## src/rtl/ntt_bf_ctrl.sv

```systemverilog
// Butterfly sequencing controller: walks every NTT/INTT stage, issuing one
// butterfly read per cycle and replaying its addresses as writes after the pipeline.
module ntt_bf_ctrl #(
    parameter int LOGN    = 8,
    parameter int RD_LAT  = 1,
    parameter int BFU_LAT = 8
) (
    input  logic            clk,
    input  logic            rstn,
    input  logic            start,
    input  logic            mode,
    output logic            busy,
    output logic            done,
    output logic            bfu_op,
    output logic            rd_en,
    output logic [LOGN-1:0] rd_addr_a,
    output logic [LOGN-1:0] rd_addr_b,
    output logic [LOGN-1:0] tw_addr,
    output logic            wr_en,
    output logic [LOGN-1:0] wr_addr_a,
    output logic [LOGN-1:0] wr_addr_b
);

    localparam int L  = RD_LAT + BFU_LAT;
    localparam int BW = LOGN - 1;
    localparam int SW = (LOGN > 1) ? $clog2(LOGN) : 1;
    localparam int DW = (L > 1) ? $clog2(L) : 1;

    localparam logic [BW-1:0] B_LAST = '1;
    localparam logic [SW-1:0] S_LAST = SW'(LOGN - 1);
    localparam logic [DW-1:0] D_LAST = DW'(L - 1);
    localparam logic [LOGN:0] N_FULL = {1'b1, {LOGN{1'b0}}};
    localparam logic [LOGN:0] ONE_W  = {{LOGN{1'b0}}, 1'b1};

    typedef enum logic [1:0] {ST_IDLE, ST_ISSUE, ST_DRAIN, ST_DONE} state_t;

    state_t        state_reg, state_next;
    logic [BW-1:0] b_reg, b_next;
    logic [SW-1:0] s_reg, s_next;
    logic [DW-1:0] d_reg, d_next;
    logic          op_reg, op_next;

    logic            busy_reg, busy_next;
    logic            done_reg, done_next;
    logic            rd_en_reg, rd_en_next;
    logic [LOGN-1:0] rd_a_reg, rd_a_next;
    logic [LOGN-1:0] rd_b_reg, rd_b_next;
    logic [LOGN-1:0] tw_reg, tw_next;

    logic            dly_en [L];
    logic [LOGN-1:0] dly_a  [L];
    logic [LOGN-1:0] dly_b  [L];

    // State register
    always_ff @(posedge clk or negedge rstn) begin
        if (!rstn) begin
            state_reg <= ST_IDLE;
            b_reg     <= '0;
            s_reg     <= '0;
            d_reg     <= '0;
            op_reg    <= 1'b0;
        end else begin
            state_reg <= state_next;
            b_reg     <= b_next;
            s_reg     <= s_next;
            d_reg     <= d_next;
            op_reg    <= op_next;
        end
    end

    // Next-state logic
    always_comb begin
        state_next = state_reg;
        b_next     = b_reg;
        s_next     = s_reg;
        d_next     = d_reg;
        op_next    = op_reg;
        unique case (state_reg)
            ST_IDLE: begin
                if (start) begin
                    state_next = ST_ISSUE;
                    op_next    = mode;
                    b_next     = '0;
                    s_next     = '0;
                    d_next     = '0;
                end
            end
            ST_ISSUE: begin
                if (b_reg == B_LAST) begin
                    state_next = ST_DRAIN;
                    d_next     = '0;
                end else begin
                    b_next = b_reg + 1'b1;
                end
            end
            ST_DRAIN: begin
                if (d_reg == D_LAST) begin
                    b_next = '0;
                    if (s_reg == S_LAST) begin
                        state_next = ST_DONE;
                    end else begin
                        state_next = ST_ISSUE;
                        s_next     = s_reg + 1'b1;
                    end
                end else begin
                    d_next = d_reg + 1'b1;
                end
            end
            default: state_next = ST_IDLE;
        endcase
    end

    // Output logic: computed from the next state so every output is a flop
    logic [SW-1:0]   m;
    logic [LOGN-1:0] b_ext, len, g, j, a;
    logic [LOGN:0]   tw_wide;

    always_comb begin
        m          = op_next ? s_next : (S_LAST - s_next);
        b_ext      = {1'b0, b_next};
        len        = LOGN'(1) << m;
        g          = b_ext >> m;
        j          = b_ext & (len - LOGN'(1));
        a          = ((g << m) << 1) | j;
        tw_wide    = op_next ? ((N_FULL >> m) - ONE_W - {1'b0, g})
                             : (((N_FULL >> m) >> 1) + {1'b0, g});
        rd_en_next = (state_next == ST_ISSUE);
        busy_next  = (state_next == ST_ISSUE) || (state_next == ST_DRAIN);
        done_next  = (state_next == ST_DONE);
        rd_a_next  = '0;
        rd_b_next  = '0;
        tw_next    = '0;
        if (rd_en_next) begin
            rd_a_next = a;
            rd_b_next = a + len;
            tw_next   = tw_wide[LOGN-1:0];
        end
    end

    always_ff @(posedge clk or negedge rstn) begin
        if (!rstn) begin
            busy_reg  <= 1'b0;
            done_reg  <= 1'b0;
            rd_en_reg <= 1'b0;
            rd_a_reg  <= '0;
            rd_b_reg  <= '0;
            tw_reg    <= '0;
        end else begin
            busy_reg  <= busy_next;
            done_reg  <= done_next;
            rd_en_reg <= rd_en_next;
            rd_a_reg  <= rd_a_next;
            rd_b_reg  <= rd_b_next;
            tw_reg    <= tw_next;
        end
    end

    // Write-back delay line; reset flushes pending writes
    generate
        for (genvar gi = 0; gi < L; gi++) begin : g_dly
            always_ff @(posedge clk or negedge rstn) begin
                if (!rstn) begin
                    dly_en[gi] <= 1'b0;
                    dly_a[gi]  <= '0;
                    dly_b[gi]  <= '0;
                end else if (gi == 0) begin
                    dly_en[gi] <= rd_en_reg;
                    dly_a[gi]  <= rd_a_reg;
                    dly_b[gi]  <= rd_b_reg;
                end else begin
                    dly_en[gi] <= dly_en[(gi > 0) ? gi - 1 : 0];
                    dly_a[gi]  <= dly_a[(gi > 0) ? gi - 1 : 0];
                    dly_b[gi]  <= dly_b[(gi > 0) ? gi - 1 : 0];
                end
            end
        end
    endgenerate

    assign busy      = busy_reg;
    assign done      = done_reg;
    assign bfu_op    = op_reg;
    assign rd_en     = rd_en_reg;
    assign rd_addr_a = rd_a_reg;
    assign rd_addr_b = rd_b_reg;
    assign tw_addr   = tw_reg;
    assign wr_en     = dly_en[L-1];
    assign wr_addr_a = dly_a[L-1];
    assign wr_addr_b = dly_b[L-1];

endmodule

```

## config.mk

```make
export PLATFORM = asap7
export DESIGN_NAME = ntt_bf_ctrl
export DESIGN_NICKNAME = d
export VERILOG_FILES = /design/src/rtl/ntt_bf_ctrl.sv
export SDC_FILE = /design/constraint.sdc
export NUM_CORES = 1
export LEC_CHECK = 0
export BUFFER_PORTS_ARGS = -buffer_cell BUFx2_ASAP7_75t_R
export CAP_MARGIN = 20
export CORE_MARGIN = 1.5
export CORE_UTILIZATION = 60
export CORNER = BC
export DETAILED_ROUTE_END_ITERATION = 16
export GPL_ROUTABILITY_DRIVEN = 1
export GPL_TIMING_DRIVEN = 0
export PLACE_DENSITY_LB_ADDON = 0.12
export SKIP_CTS_REPAIR_TIMING = 1
export SLEW_MARGIN = 40
export SYNTH_ARGS = -nofsm -noshare
export SYNTH_HDL_FRONTEND = slang
export SYNTH_SLANG_ARGS = --single-unit
```

## constraint.sdc

```tcl
# times in ps, capacitances in fF
create_clock -name clk -period 430 [get_ports clk]
set_input_delay 86 -clock clk [delete_from_list [all_inputs] [get_ports clk]]
set_output_delay 86 -clock clk [all_outputs]
set_load 0.5 [all_outputs]
```

==> metrics.yaml, run 1 <==
outcome:
  status: "complete, no violations"
detailed_routing:
  drt_first_pass_iters: 4
  wire_per_inst_um: 1.482
  wirelength_mm: 1.452
  final_antenna_net_count: 0
  detail_route.iter0.violations: 297
  vias: 5686
  drc_errors: 0
  avgViaCountPerCell: 5.802
timing:
  tns_ps: 0
  timing.hold.ws_ps: 23.76
  max-slew-margin-rel_pct: 54.73
  worst_slew_pin_slew_ps: 144.9
  min_period_over_period_pct: 78.35
  finClkSkew_ps: 3.738
  drv_slew: 0
  final-hold-violation-count: 0
  grt_setup_unrepaired: "no"
  period_minus_slack_ps: 336.9
  setup_viol: 0
  fmax_mhz: 2968
yosys:
  seq_area_frac_synth_pct: 70.84
  synth_seq_cells: 197
  yosys-top-cells-area: "DFFASRHQNx1 (71%), INVx1 (7.8%), AO21x1 (2.1%)"
  synth_ff_type: "DFFASRHQNx1"
  yosysMostFrequentCell: "DFFASRHQNx1"
  syn_inst: 607
  synth_top_area_share_pct: 70.84
  synthTopCellsByCount: "DFFASRHQNx1 (197), INVx1 (188), BUFx2 (29)"
  synth.distinct_cells: 37
  ys_async_sr_fraction_pct: 100.0
  synth.avg_cell_area_sq_um: 0.1737
  synth_area_sq_um: 105.4
  synth_top_cell_by_area: "DFFASRHQNx1"
  yosys_warnings: 1
setup_path:
  crit_top_cell: "OR3x1"
  slowest_delay_ps: 56
  critPathMaxFanout: 10
  crit_type: "reg -> reg"
  required_ps: 487
  critPathLaunchType: "flip-flop"
  crit_buf_inv: 1
  worstPathArrival_ps: 393
  end_kind: "flip-flop"
  cp_cell_sequence: "NAND2x1 > OR3x1 > OAI22x1 > XNOR2x2 > BUFx3 > AND2x2 > AO222x2 > AO22x2 > OR3x1 > AO32x1"
  cp_top_family: "compound AO/OA/AOI/OAI gates"
  cp_slowest_cell: "DFFASRHQNx1"
global_routing:
  grt_pass1_wl_mm: 2.466
  grt_start_max_net_pins: 79
  grt_pass1_vias: 5365
  grt_util_m3_pct: 16.60
  overflow: 0
  use_m2_pct: 13.53
  use_m4_pct: 2.105
  grt.busiest_layer: "M3"
  grt_use_total_pct: 7.077
power:
  p_leak_nw: 60.04
  ir_worst_vdd_v: 0.003173
  p_per_area_nw_per_um2: 8319
place:
  placed_cell_area_sq_um: 121.0
  hpwl_mm: 1.058
  port_buffers: 48
  place.gp.congestion: 0.5254
clock_tree:
  htree_levels: 4
  insertion_delay_ps: 62
  root_buffer: "BUFx4"
  numCtsBuffers: 17
  clk_pin_slew_worst_paths_ps: 13
  clk_path_buf_depth: 2
  cts_tree: "done"
  clock_sinks: 197
final_layout:
  syn2layout_area_growth_pct: 19.56
  largestRegisters: "dly_a x64, dly_b x64"
  fill_cells: 842
  drive_above_1_share_pct: 20.02
  n_antenna_cell: 0
  stdcell_area_sq_um: 126.0
  nets: 876
floorplanning:
  start_util_pct: 61.48
  die_w_um: 16.25
  io_pins: 49
  core_sq_um: 171.5
  die_area_sq_um: 264.2
  num_rows: 48
  die_h_um: 16.25
run:
  maxCapViolCount: 0
min_path:
  min_path_type: "in -> async"
[cells in the final DEF, fill, tap and decap left out, types with 4 or more instances in the layout]
cell type,instances
AND2x2,21
NAND2x1,7
NOR2x1,7
INVx1,188
BUFx2,78
AO221x1,8
BUFx10,16
AND3x1,20
OAI21x1,13
AO32x1,6
OA21x2,12
OR2x2,6
TIEHIx1,197
OR3x1,13
INVx3,6
AOI21x1,6
OA211x2,7
AO22x1,4
OR4x1,4
DFFASRHQNx1,197
AO21x1,25
BUFx6f,5
[metrics by stage]
step / worst slack (ps) / cells / total power, W / utilization [%]
3_5_place_dp: 68.78 / 949 / 0.0005474 / 70.59
5_1_grt: 85.90 / 980 / 0.001078 / 73.50
2_1_floorplan: 105.2 / 803 / 0.0005307 / -
6_report: 93.09 / 980 / 0.001048 / 73.50
3_3_place_gp: 69.98 / 947 / 0.0005501 / 70.15
4_1_cts: 96.77 / 980 / 0.001054 / 73.50
[path summary, 6_finish.rpt]
path	startpoint	endpoint	slack [ps]	cells past startpoint
setup / recovery	d_reg[2]	rd_addr_b[7]	93	10
hold / removal	rstn	wr_addr_a[7]	24	1
setup reg to reg	d_reg[2]	rd_addr_b[7]	93	10
hold reg to reg	dly_b[55]	dly_b[47]	28	1
max in group asynchronous	rstn	state_reg[0]	296	3
min in group clk	dly_b[55]	dly_b[47]	28	1
[power breakdown]
part           internal, W  leakage (nW)  total (W)  switching, W
Combinational   0.00000311          32.4  0.0000334     0.0000303
Clock             0.000265          4.32   0.000512      0.000246
Sequential        0.000503          23.3   0.000503             0
[cell type report]
class	instances	area (sq um)	share of cell area, %
flip-flops and latches	197	74.68	59.25
multi-input cells	181	19.17	15.21
tie cells	197	8.617	6.837
inverters	191	8.413	6.675
repair buffers	50	4.243	3.366
clock buffers	21	3.922	3.112
plain buffers	37	3.106	2.464
well taps	96	2.799	2.221
clock inverters	10	1.079	0.8561
[metal layers]
layer  wire [um]  share of wire [%]
M2           429                 30
M3           868                 60
M4           120                8.3
M5            32                2.2
M6             1              0.069
M7             0                  0
[cell families (layout without fill, tap and decap cells)]
kind of cell    count (synthesis)  after routing  synth area share, %
xor+xnor                        3              3               0.4564
buf+inv                       228            309                10.93
compound gates                 91             91                10.01
simple gates                   87             87                7.718
other cells                     1            197              0.04149
flops                         197            197                70.84
[worst register-to-register path, stage by stage (launching register included)]
cell and delay (ps):
DFFASRHQNx1 56, NAND2x1 18, OR3x1 36, OAI22x1 33
XNOR2x2 33, BUFx3 20, AND2x2 27, AO222x2 39
AO22x2 24, OR3x1 23, AO32x1 24
Power figures use the tool's default switching activity.
==> run 2, diff against run 1 <==
==> constraint.sdc (replaced) <==
# times in ps, capacitances in fF
create_clock -name clk -period 320 [get_ports clk]
set_input_delay 64 -clock clk [delete_from_list [all_inputs] [get_ports clk]]
set_output_delay 64 -clock clk [all_outputs]
set_load 0.5 [all_outputs]
==> metrics.yaml, run 2 (synthesis results as in run 1) <==
place:
  hpwl_mm: 1.058
  placed_cell_area_sq_um: 121.0
  dp_cells: 949
  port_buffers: 48
  place.gp.congestion: 0.5254
detailed_routing:
  final_antenna_net_count: 0
  drc_errors: 0
  wire_per_inst_um: 1.492
  detail_route.iter0.violations: 278
  avgViaCountPerCell: 5.839
  drt_first_pass_iters: 4
  vias: 5857
  wirelength_mm: 1.496
clock_tree:
  clk_path_buf_depth: 2
  clock_sinks: 197
  root_buffer: "BUFx4"
  cts_tree: "done"
  numCtsBuffers: 17
  htree_levels: 4
  insertion_delay_ps: 62
  clk_pin_slew_worst_paths_ps: 14
final_layout:
  layout_common_cells: "DFFASRHQNx1 (197), TIEHIx1 (197), INVx1 (187)"
  instances_no_fill: 1003
  nets: 899
  drive_above_1_share_pct: 22.71
  n_antenna_cell: 0
  stdcell_area_sq_um: 128.3
  final_util_pct: 74.82
  largestRegisters: "dly_a x64, dly_b x64"
  syn2layout_area_growth_pct: 21.70
floorplanning:
  die_w_um: 16.25
  die_h_um: 16.25
  die_area_sq_um: 264.2
  start_util_pct: 61.48
  io_pins: 49
  num_rows: 48
  core_sq_um: 171.5
global_routing:
  grt_use_total_pct: 7.077
  overflow: 0
  grt_pass1_wl_mm: 2.466
  grt_pass1_vias: 5365
  grt_start_max_net_pins: 79
setup_path:
  critPathMaxFanout: 10
  crit_end: "rd_addr_b[7]"
  worstPathArrival_ps: 375
  rr_endpoint: "rd_addr_b[7]"
  worstReg2RegStart: "state_reg[1]"
  required_ps: 377
  crit_type: "reg -> reg"
  reg2reg_slack_ps: 2
  end_kind: "flip-flop"
  worst_r2r_path_depth: 12
  crit_start: "state_reg[1]"
  critPathLaunchType: "flip-flop"
run:
  maxCapViolCount: 0
timing:
  max-slew-margin-rel_pct: 55.08
  drv_slew: 0
  setup_viol: 0
  final-hold-violation-count: 0
  worst_slew_pin_slew_ps: 143.7
  min_period_over_period_pct: 99.30
  finClkSkew_ps: 3.904
  period_minus_slack_ps: 317.8
  grt_setup_unrepaired: "yes"
  fmax_mhz: 3147
outcome:
  status: "complete, no violations"
power:
  p_per_area_nw_per_um2: 10980
  p_leak_nw: 63.57
  ir_worst_vdd_v: 0.004291
min_path:
  min_path_type: "in -> async"
[run 2: cell count changes in the layout (fill, tap and decap cells not counted), sizes merged]
cell  before  now
BUF      108  131
[run 2: final cells by class]
type / count / area (sq um)
fillers: 825 / 43.17
inverters: 191 / 8.442
flip-flops and latches: 197 / 74.68
clock inverters: 10 / 1.079
tie cells: 197 / 8.617
plain buffers: 36 / 3.018
clock buffers: 21 / 3.922
multi-input cells: 181 / 19.36
well taps: 96 / 2.799
repair buffers: 74 / 6.371
[run 2: per-stage QoR]
| step | TNS [ps] | total power, W | hold slack [ps] | setup slack, ps |
|---|---|---|---|---|
| 2_1_floorplan | 0 | 0.0007132 | 30.83 | 14.44 |
| 5_1_grt | -7.599 | 0.001449 | 11.28 | -3.081 |
| 4_1_cts | -36.86 | 0.001416 | 3.242 | -13.23 |
| 3_5_place_dp | -108.6 | 0.0007356 | 31.15 | -19.22 |
| 3_3_place_gp | -83.08 | 0.0007392 | 30.87 | -18.02 |
| 6_report | 0 | 0.001409 | 13.07 | 2.233 |
[run 2: critical path, stage by stage (launching register included)]
cell and delay [ps]:
DFFASRHQNx1 46, BUFx6f 18, BUFx3 13, NAND2x1 24, AO22x1 32, OR3x1 21, AO21x1 16, BUFx3 16
AO21x1 18, AO222x2 35, AO22x2 22, OR3x1 24, AO32x1 24
[run 2: worst min path at each step]
stage               from            to  slack [ps]  depth (start not counted)
6_report            rstn  wr_addr_a[7]          13                          2
2_1_floorplan  dly_a[18]     dly_a[10]          31                          1
3_3_place_gp   dly_b[22]     dly_b[14]          31                          1
3_5_place_dp   dly_a[26]     dly_a[18]          31                          1
5_1_grt             rstn  wr_addr_a[7]          11                          2
4_1_cts             rstn  wr_addr_a[7]           3                          1
[run 2: report_power, final]
group	internal, W	leakage [nW]	switching [W]	total (W)
clock	0.000357	4.32	0.000331	0.000688
combinational	0.00000439	35.9	0.0000408	0.0000452
sequential	0.000676	23.3	0	0.000676
total	0.00104	63.6	0.000372	0.00141
[run 2: layer usage]
metal / global-route usage (%) / wire length (um) / up-vias
M7: 0 / 0 / -
M6: 0 / 0 / 0
M5: 2.008 / 36 / 0
M4: 2.105 / 138 / 51
M3: 16.60 / 890 / 347
M2: 13.53 / 430 / 3278
M1: - / - / 2181
==> run 3, diff against run 2 <==
--- a/config.mk
+++ b/config.mk
@@ -5,6 +5,7 @@
 export SDC_FILE = /design/constraint.sdc
 export NUM_CORES = 1
 export LEC_CHECK = 0
+export ABC_AREA = 1
 export BUFFER_PORTS_ARGS = -buffer_cell BUFx2_ASAP7_75t_R
 export CAP_MARGIN = 20
 export CORE_MARGIN = 1.5
==> metrics.yaml, run 3 <==
detailed_routing:
  drc_errors: 0
  vias: 6167
  avgViaCountPerCell: 5.596
  wirelength_mm: 1.568
  detail_route.iter0.violations: 230
  wire_per_inst_um: 1.423
  final_antenna_net_count: 0
  drt_first_pass_iters: 2
min_path:
  min_path_type: "in -> async"
global_routing:
  overflow: 0
  grt_use_total_pct: 7.253
  grt_pass1_wl_mm: 2.661
  grt_pass1_vias: 5787
  grt_start_max_net_pins: 91
yosys:
  yosysMostFrequentCell: "INVx1"
  synth_ff_type: "DFFASRHQNx1"
  synth_top_cell_by_area: "DFFASRHQNx1"
  yosys_warnings: 1
  synth.avg_cell_area_sq_um: 0.1604
  synth_seq_cells: 197
  synth.distinct_cells: 32
  yosys-top-cells-area: "DFFASRHQNx1 (67%), INVx1 (9.0%), OAI21x1 (4.4%)"
  synthTopCellsByCount: "INVx1 (231), DFFASRHQNx1 (197), NOR2x1 (51)"
  syn_inst: 699
  synth_area_sq_um: 112.1
  seq_area_frac_synth_pct: 66.60
  ys_async_sr_fraction_pct: 100.0
  synth_top_area_share_pct: 66.60
place:
  hpwl_mm: 1.153
  port_buffers: 48
  placed_cell_area_sq_um: 127.9
  place.gp.congestion: 0.5508
power:
  ir_worst_vdd_v: 0.007274
  p_per_area_nw_per_um2: 22830
  p_leak_nw: 56.15
final_layout:
  stdcell_area_sq_um: 136.9
  drive_above_1_share_pct: 18.66
  n_antenna_cell: 0
  seqCellArea_sq_um: 74.68
  nets: 993
  largestRegisters: "dly_a x64, dly_b x64"
  layout_commonest_cell: "INVx1"
  multi_input_area_sq_um: 25.53
  fill_cells: 883
  layout_common_cells: "INVx1 (228), DFFASRHQNx1 (197), TIEHIx1 (197)"
  syn2layout_area_growth_pct: 22.12
clock_tree:
  numCtsBuffers: 17
  insertion_delay_ps: 64
  htree_levels: 4
  clk_path_buf_depth: 2
  root_buffer: "BUFx4"
  cts_tree: "done"
  clk_pin_slew_worst_paths_ps: 15
  clock_sinks: 197
outcome:
  status: "complete, no violations"
setup_path:
  cp_top_family: "buffers and inverters"
  crit_buf_inv: 5
  worstPathArrival_ps: 359
  required_ps: 367
  cp_slowest_cell: "DFFASRHQNx1"
  slowest_delay_ps: 50
  critPathMaxFanout: 10
  crit_type: "reg -> reg"
  cp_cell_sequence: "BUFx3 > AND2x4 > NAND2x1 > OAI21x1 > BUFx6f > XOR2x2 > BUFx6f > INVx2 > NAND2x2 > INVx1 > OAI21x1 > AO21x2 > AOI21x1 > NOR3x1 > NOR2x1"
  critPathLaunchType: "flip-flop"
  end_kind: "flip-flop"
timing:
  max-slew-margin-rel_pct: 59.20
  finClkSkew_ps: 5.223
  setup_viol: 0
  timing.hold.ws_ps: 13.14
  fmax_mhz: 3208
  period_minus_slack_ps: 311.7
  min_period_over_period_pct: 97.41
  worst_slew_pin_slew_ps: 130.5
  drv_slew: 0
  final-hold-violation-count: 0
floorplanning:
  core_sq_um: 183.7
  start_util_pct: 61.04
  io_pins: 49
  die_h_um: 16.67
  die_area_sq_um: 277.9
  num_rows: 50
  die_w_um: 16.67
run:
  maxCapViolCount: 0
[run 3: changes by cell type after synthesis, sizes merged, moves of 29 or more]
| cell | before | now |
|---|---|---|
| AOI21 | 6 | 38 |
| INV | 191 | 241 |
| NAND2 | 8 | 41 |
| NOR2 | 7 | 53 |
| OAI21 | 13 | 42 |
[run 3: per-stage QoR]
stage	instances	setup TNS, ps	total power, W	util (%)	worst slack (ps)
2_1_floorplan	895	0	0.002172	-	14.57
3_3_place_gp	1043	-133.8	0.002364	69.20	-15.93
3_5_place_dp	1045	-159.1	0.002381	69.60	-17.03
4_1_cts	1077	-159.7	0.003096	72.83	-18.74
5_1_grt	1102	-0.9662	0.003239	74.54	-0.9662
6_report	1102	0	0.003126	74.54	8.278
[run 3: metal layers]
metal	up-vias	track usage [%]	wire, um	part of all wire (%)
M7	-	0	0	0
M6	0	0	0	0
M5	0	1.674	28	1.8
M4	48	2.763	127	8.1
M3	275	16.31	913	58
M2	3480	14.49	498	32
M1	2364	-	-	-
[run 3: worst paths after layout]
check,start,to,slack (ps),cells after the start
setup / recovery,state_reg[0],rd_addr_b[6],8,15
hold / removal,rstn,wr_addr_b[0],13,2
setup reg to reg,state_reg[0],rd_addr_b[6],8,15
hold reg to reg,dly_b[31],dly_b[23],27,1
max in group asynchronous,rstn,dly_a[67],180,4
min in group clk,start,state_reg[0],26,2
[run 3: cells by family (layout without fill, tap and decap cells)]
logic type                Yosys count  after routing  synth area share (%)
buffers and inverters             264            371                 11.26
DFF                               197            197                 66.60
and+or+nand+nor                   125            125                 10.56
AOI/OAI and AO/OA                 108            108                 10.97
xor gates and xnor gates            4              4                0.5721
other                               1            197               0.03901
[run 3: final cells by class]
cell class	count	share of cell area, %
Inverter	241	7.868
Buffer	23	1.427
Tie cell	197	6.293
Timing Repair Buffer	75	4.770
Sequential cell	197	54.54
Clock inverter	12	1.565
Tap cell	100	2.129
Clock buffer	20	2.768
Multi-Input combinational cell	237	18.64
[run 3: worst register-to-register path, delay by kind of cell (launching register included)]
kind	cells	stage delay, ps
xor gates and xnor gates	1	28
buffers and inverters	5	83
DFF	1	50
and+or+nand+nor	5	66
AOI/OAI and AO/OA	4	68
[run 3: power by group]
part / internal, W / switching, W / total (W) / leakage [nW]
sequential: 0.00136 / 0.000119 / 0.00148 / 22.1
combinational: 0.000379 / 0.000547 / 0.000926 / 29.4
clock: 0.000359 / 0.000363 / 0.000722 / 4.64
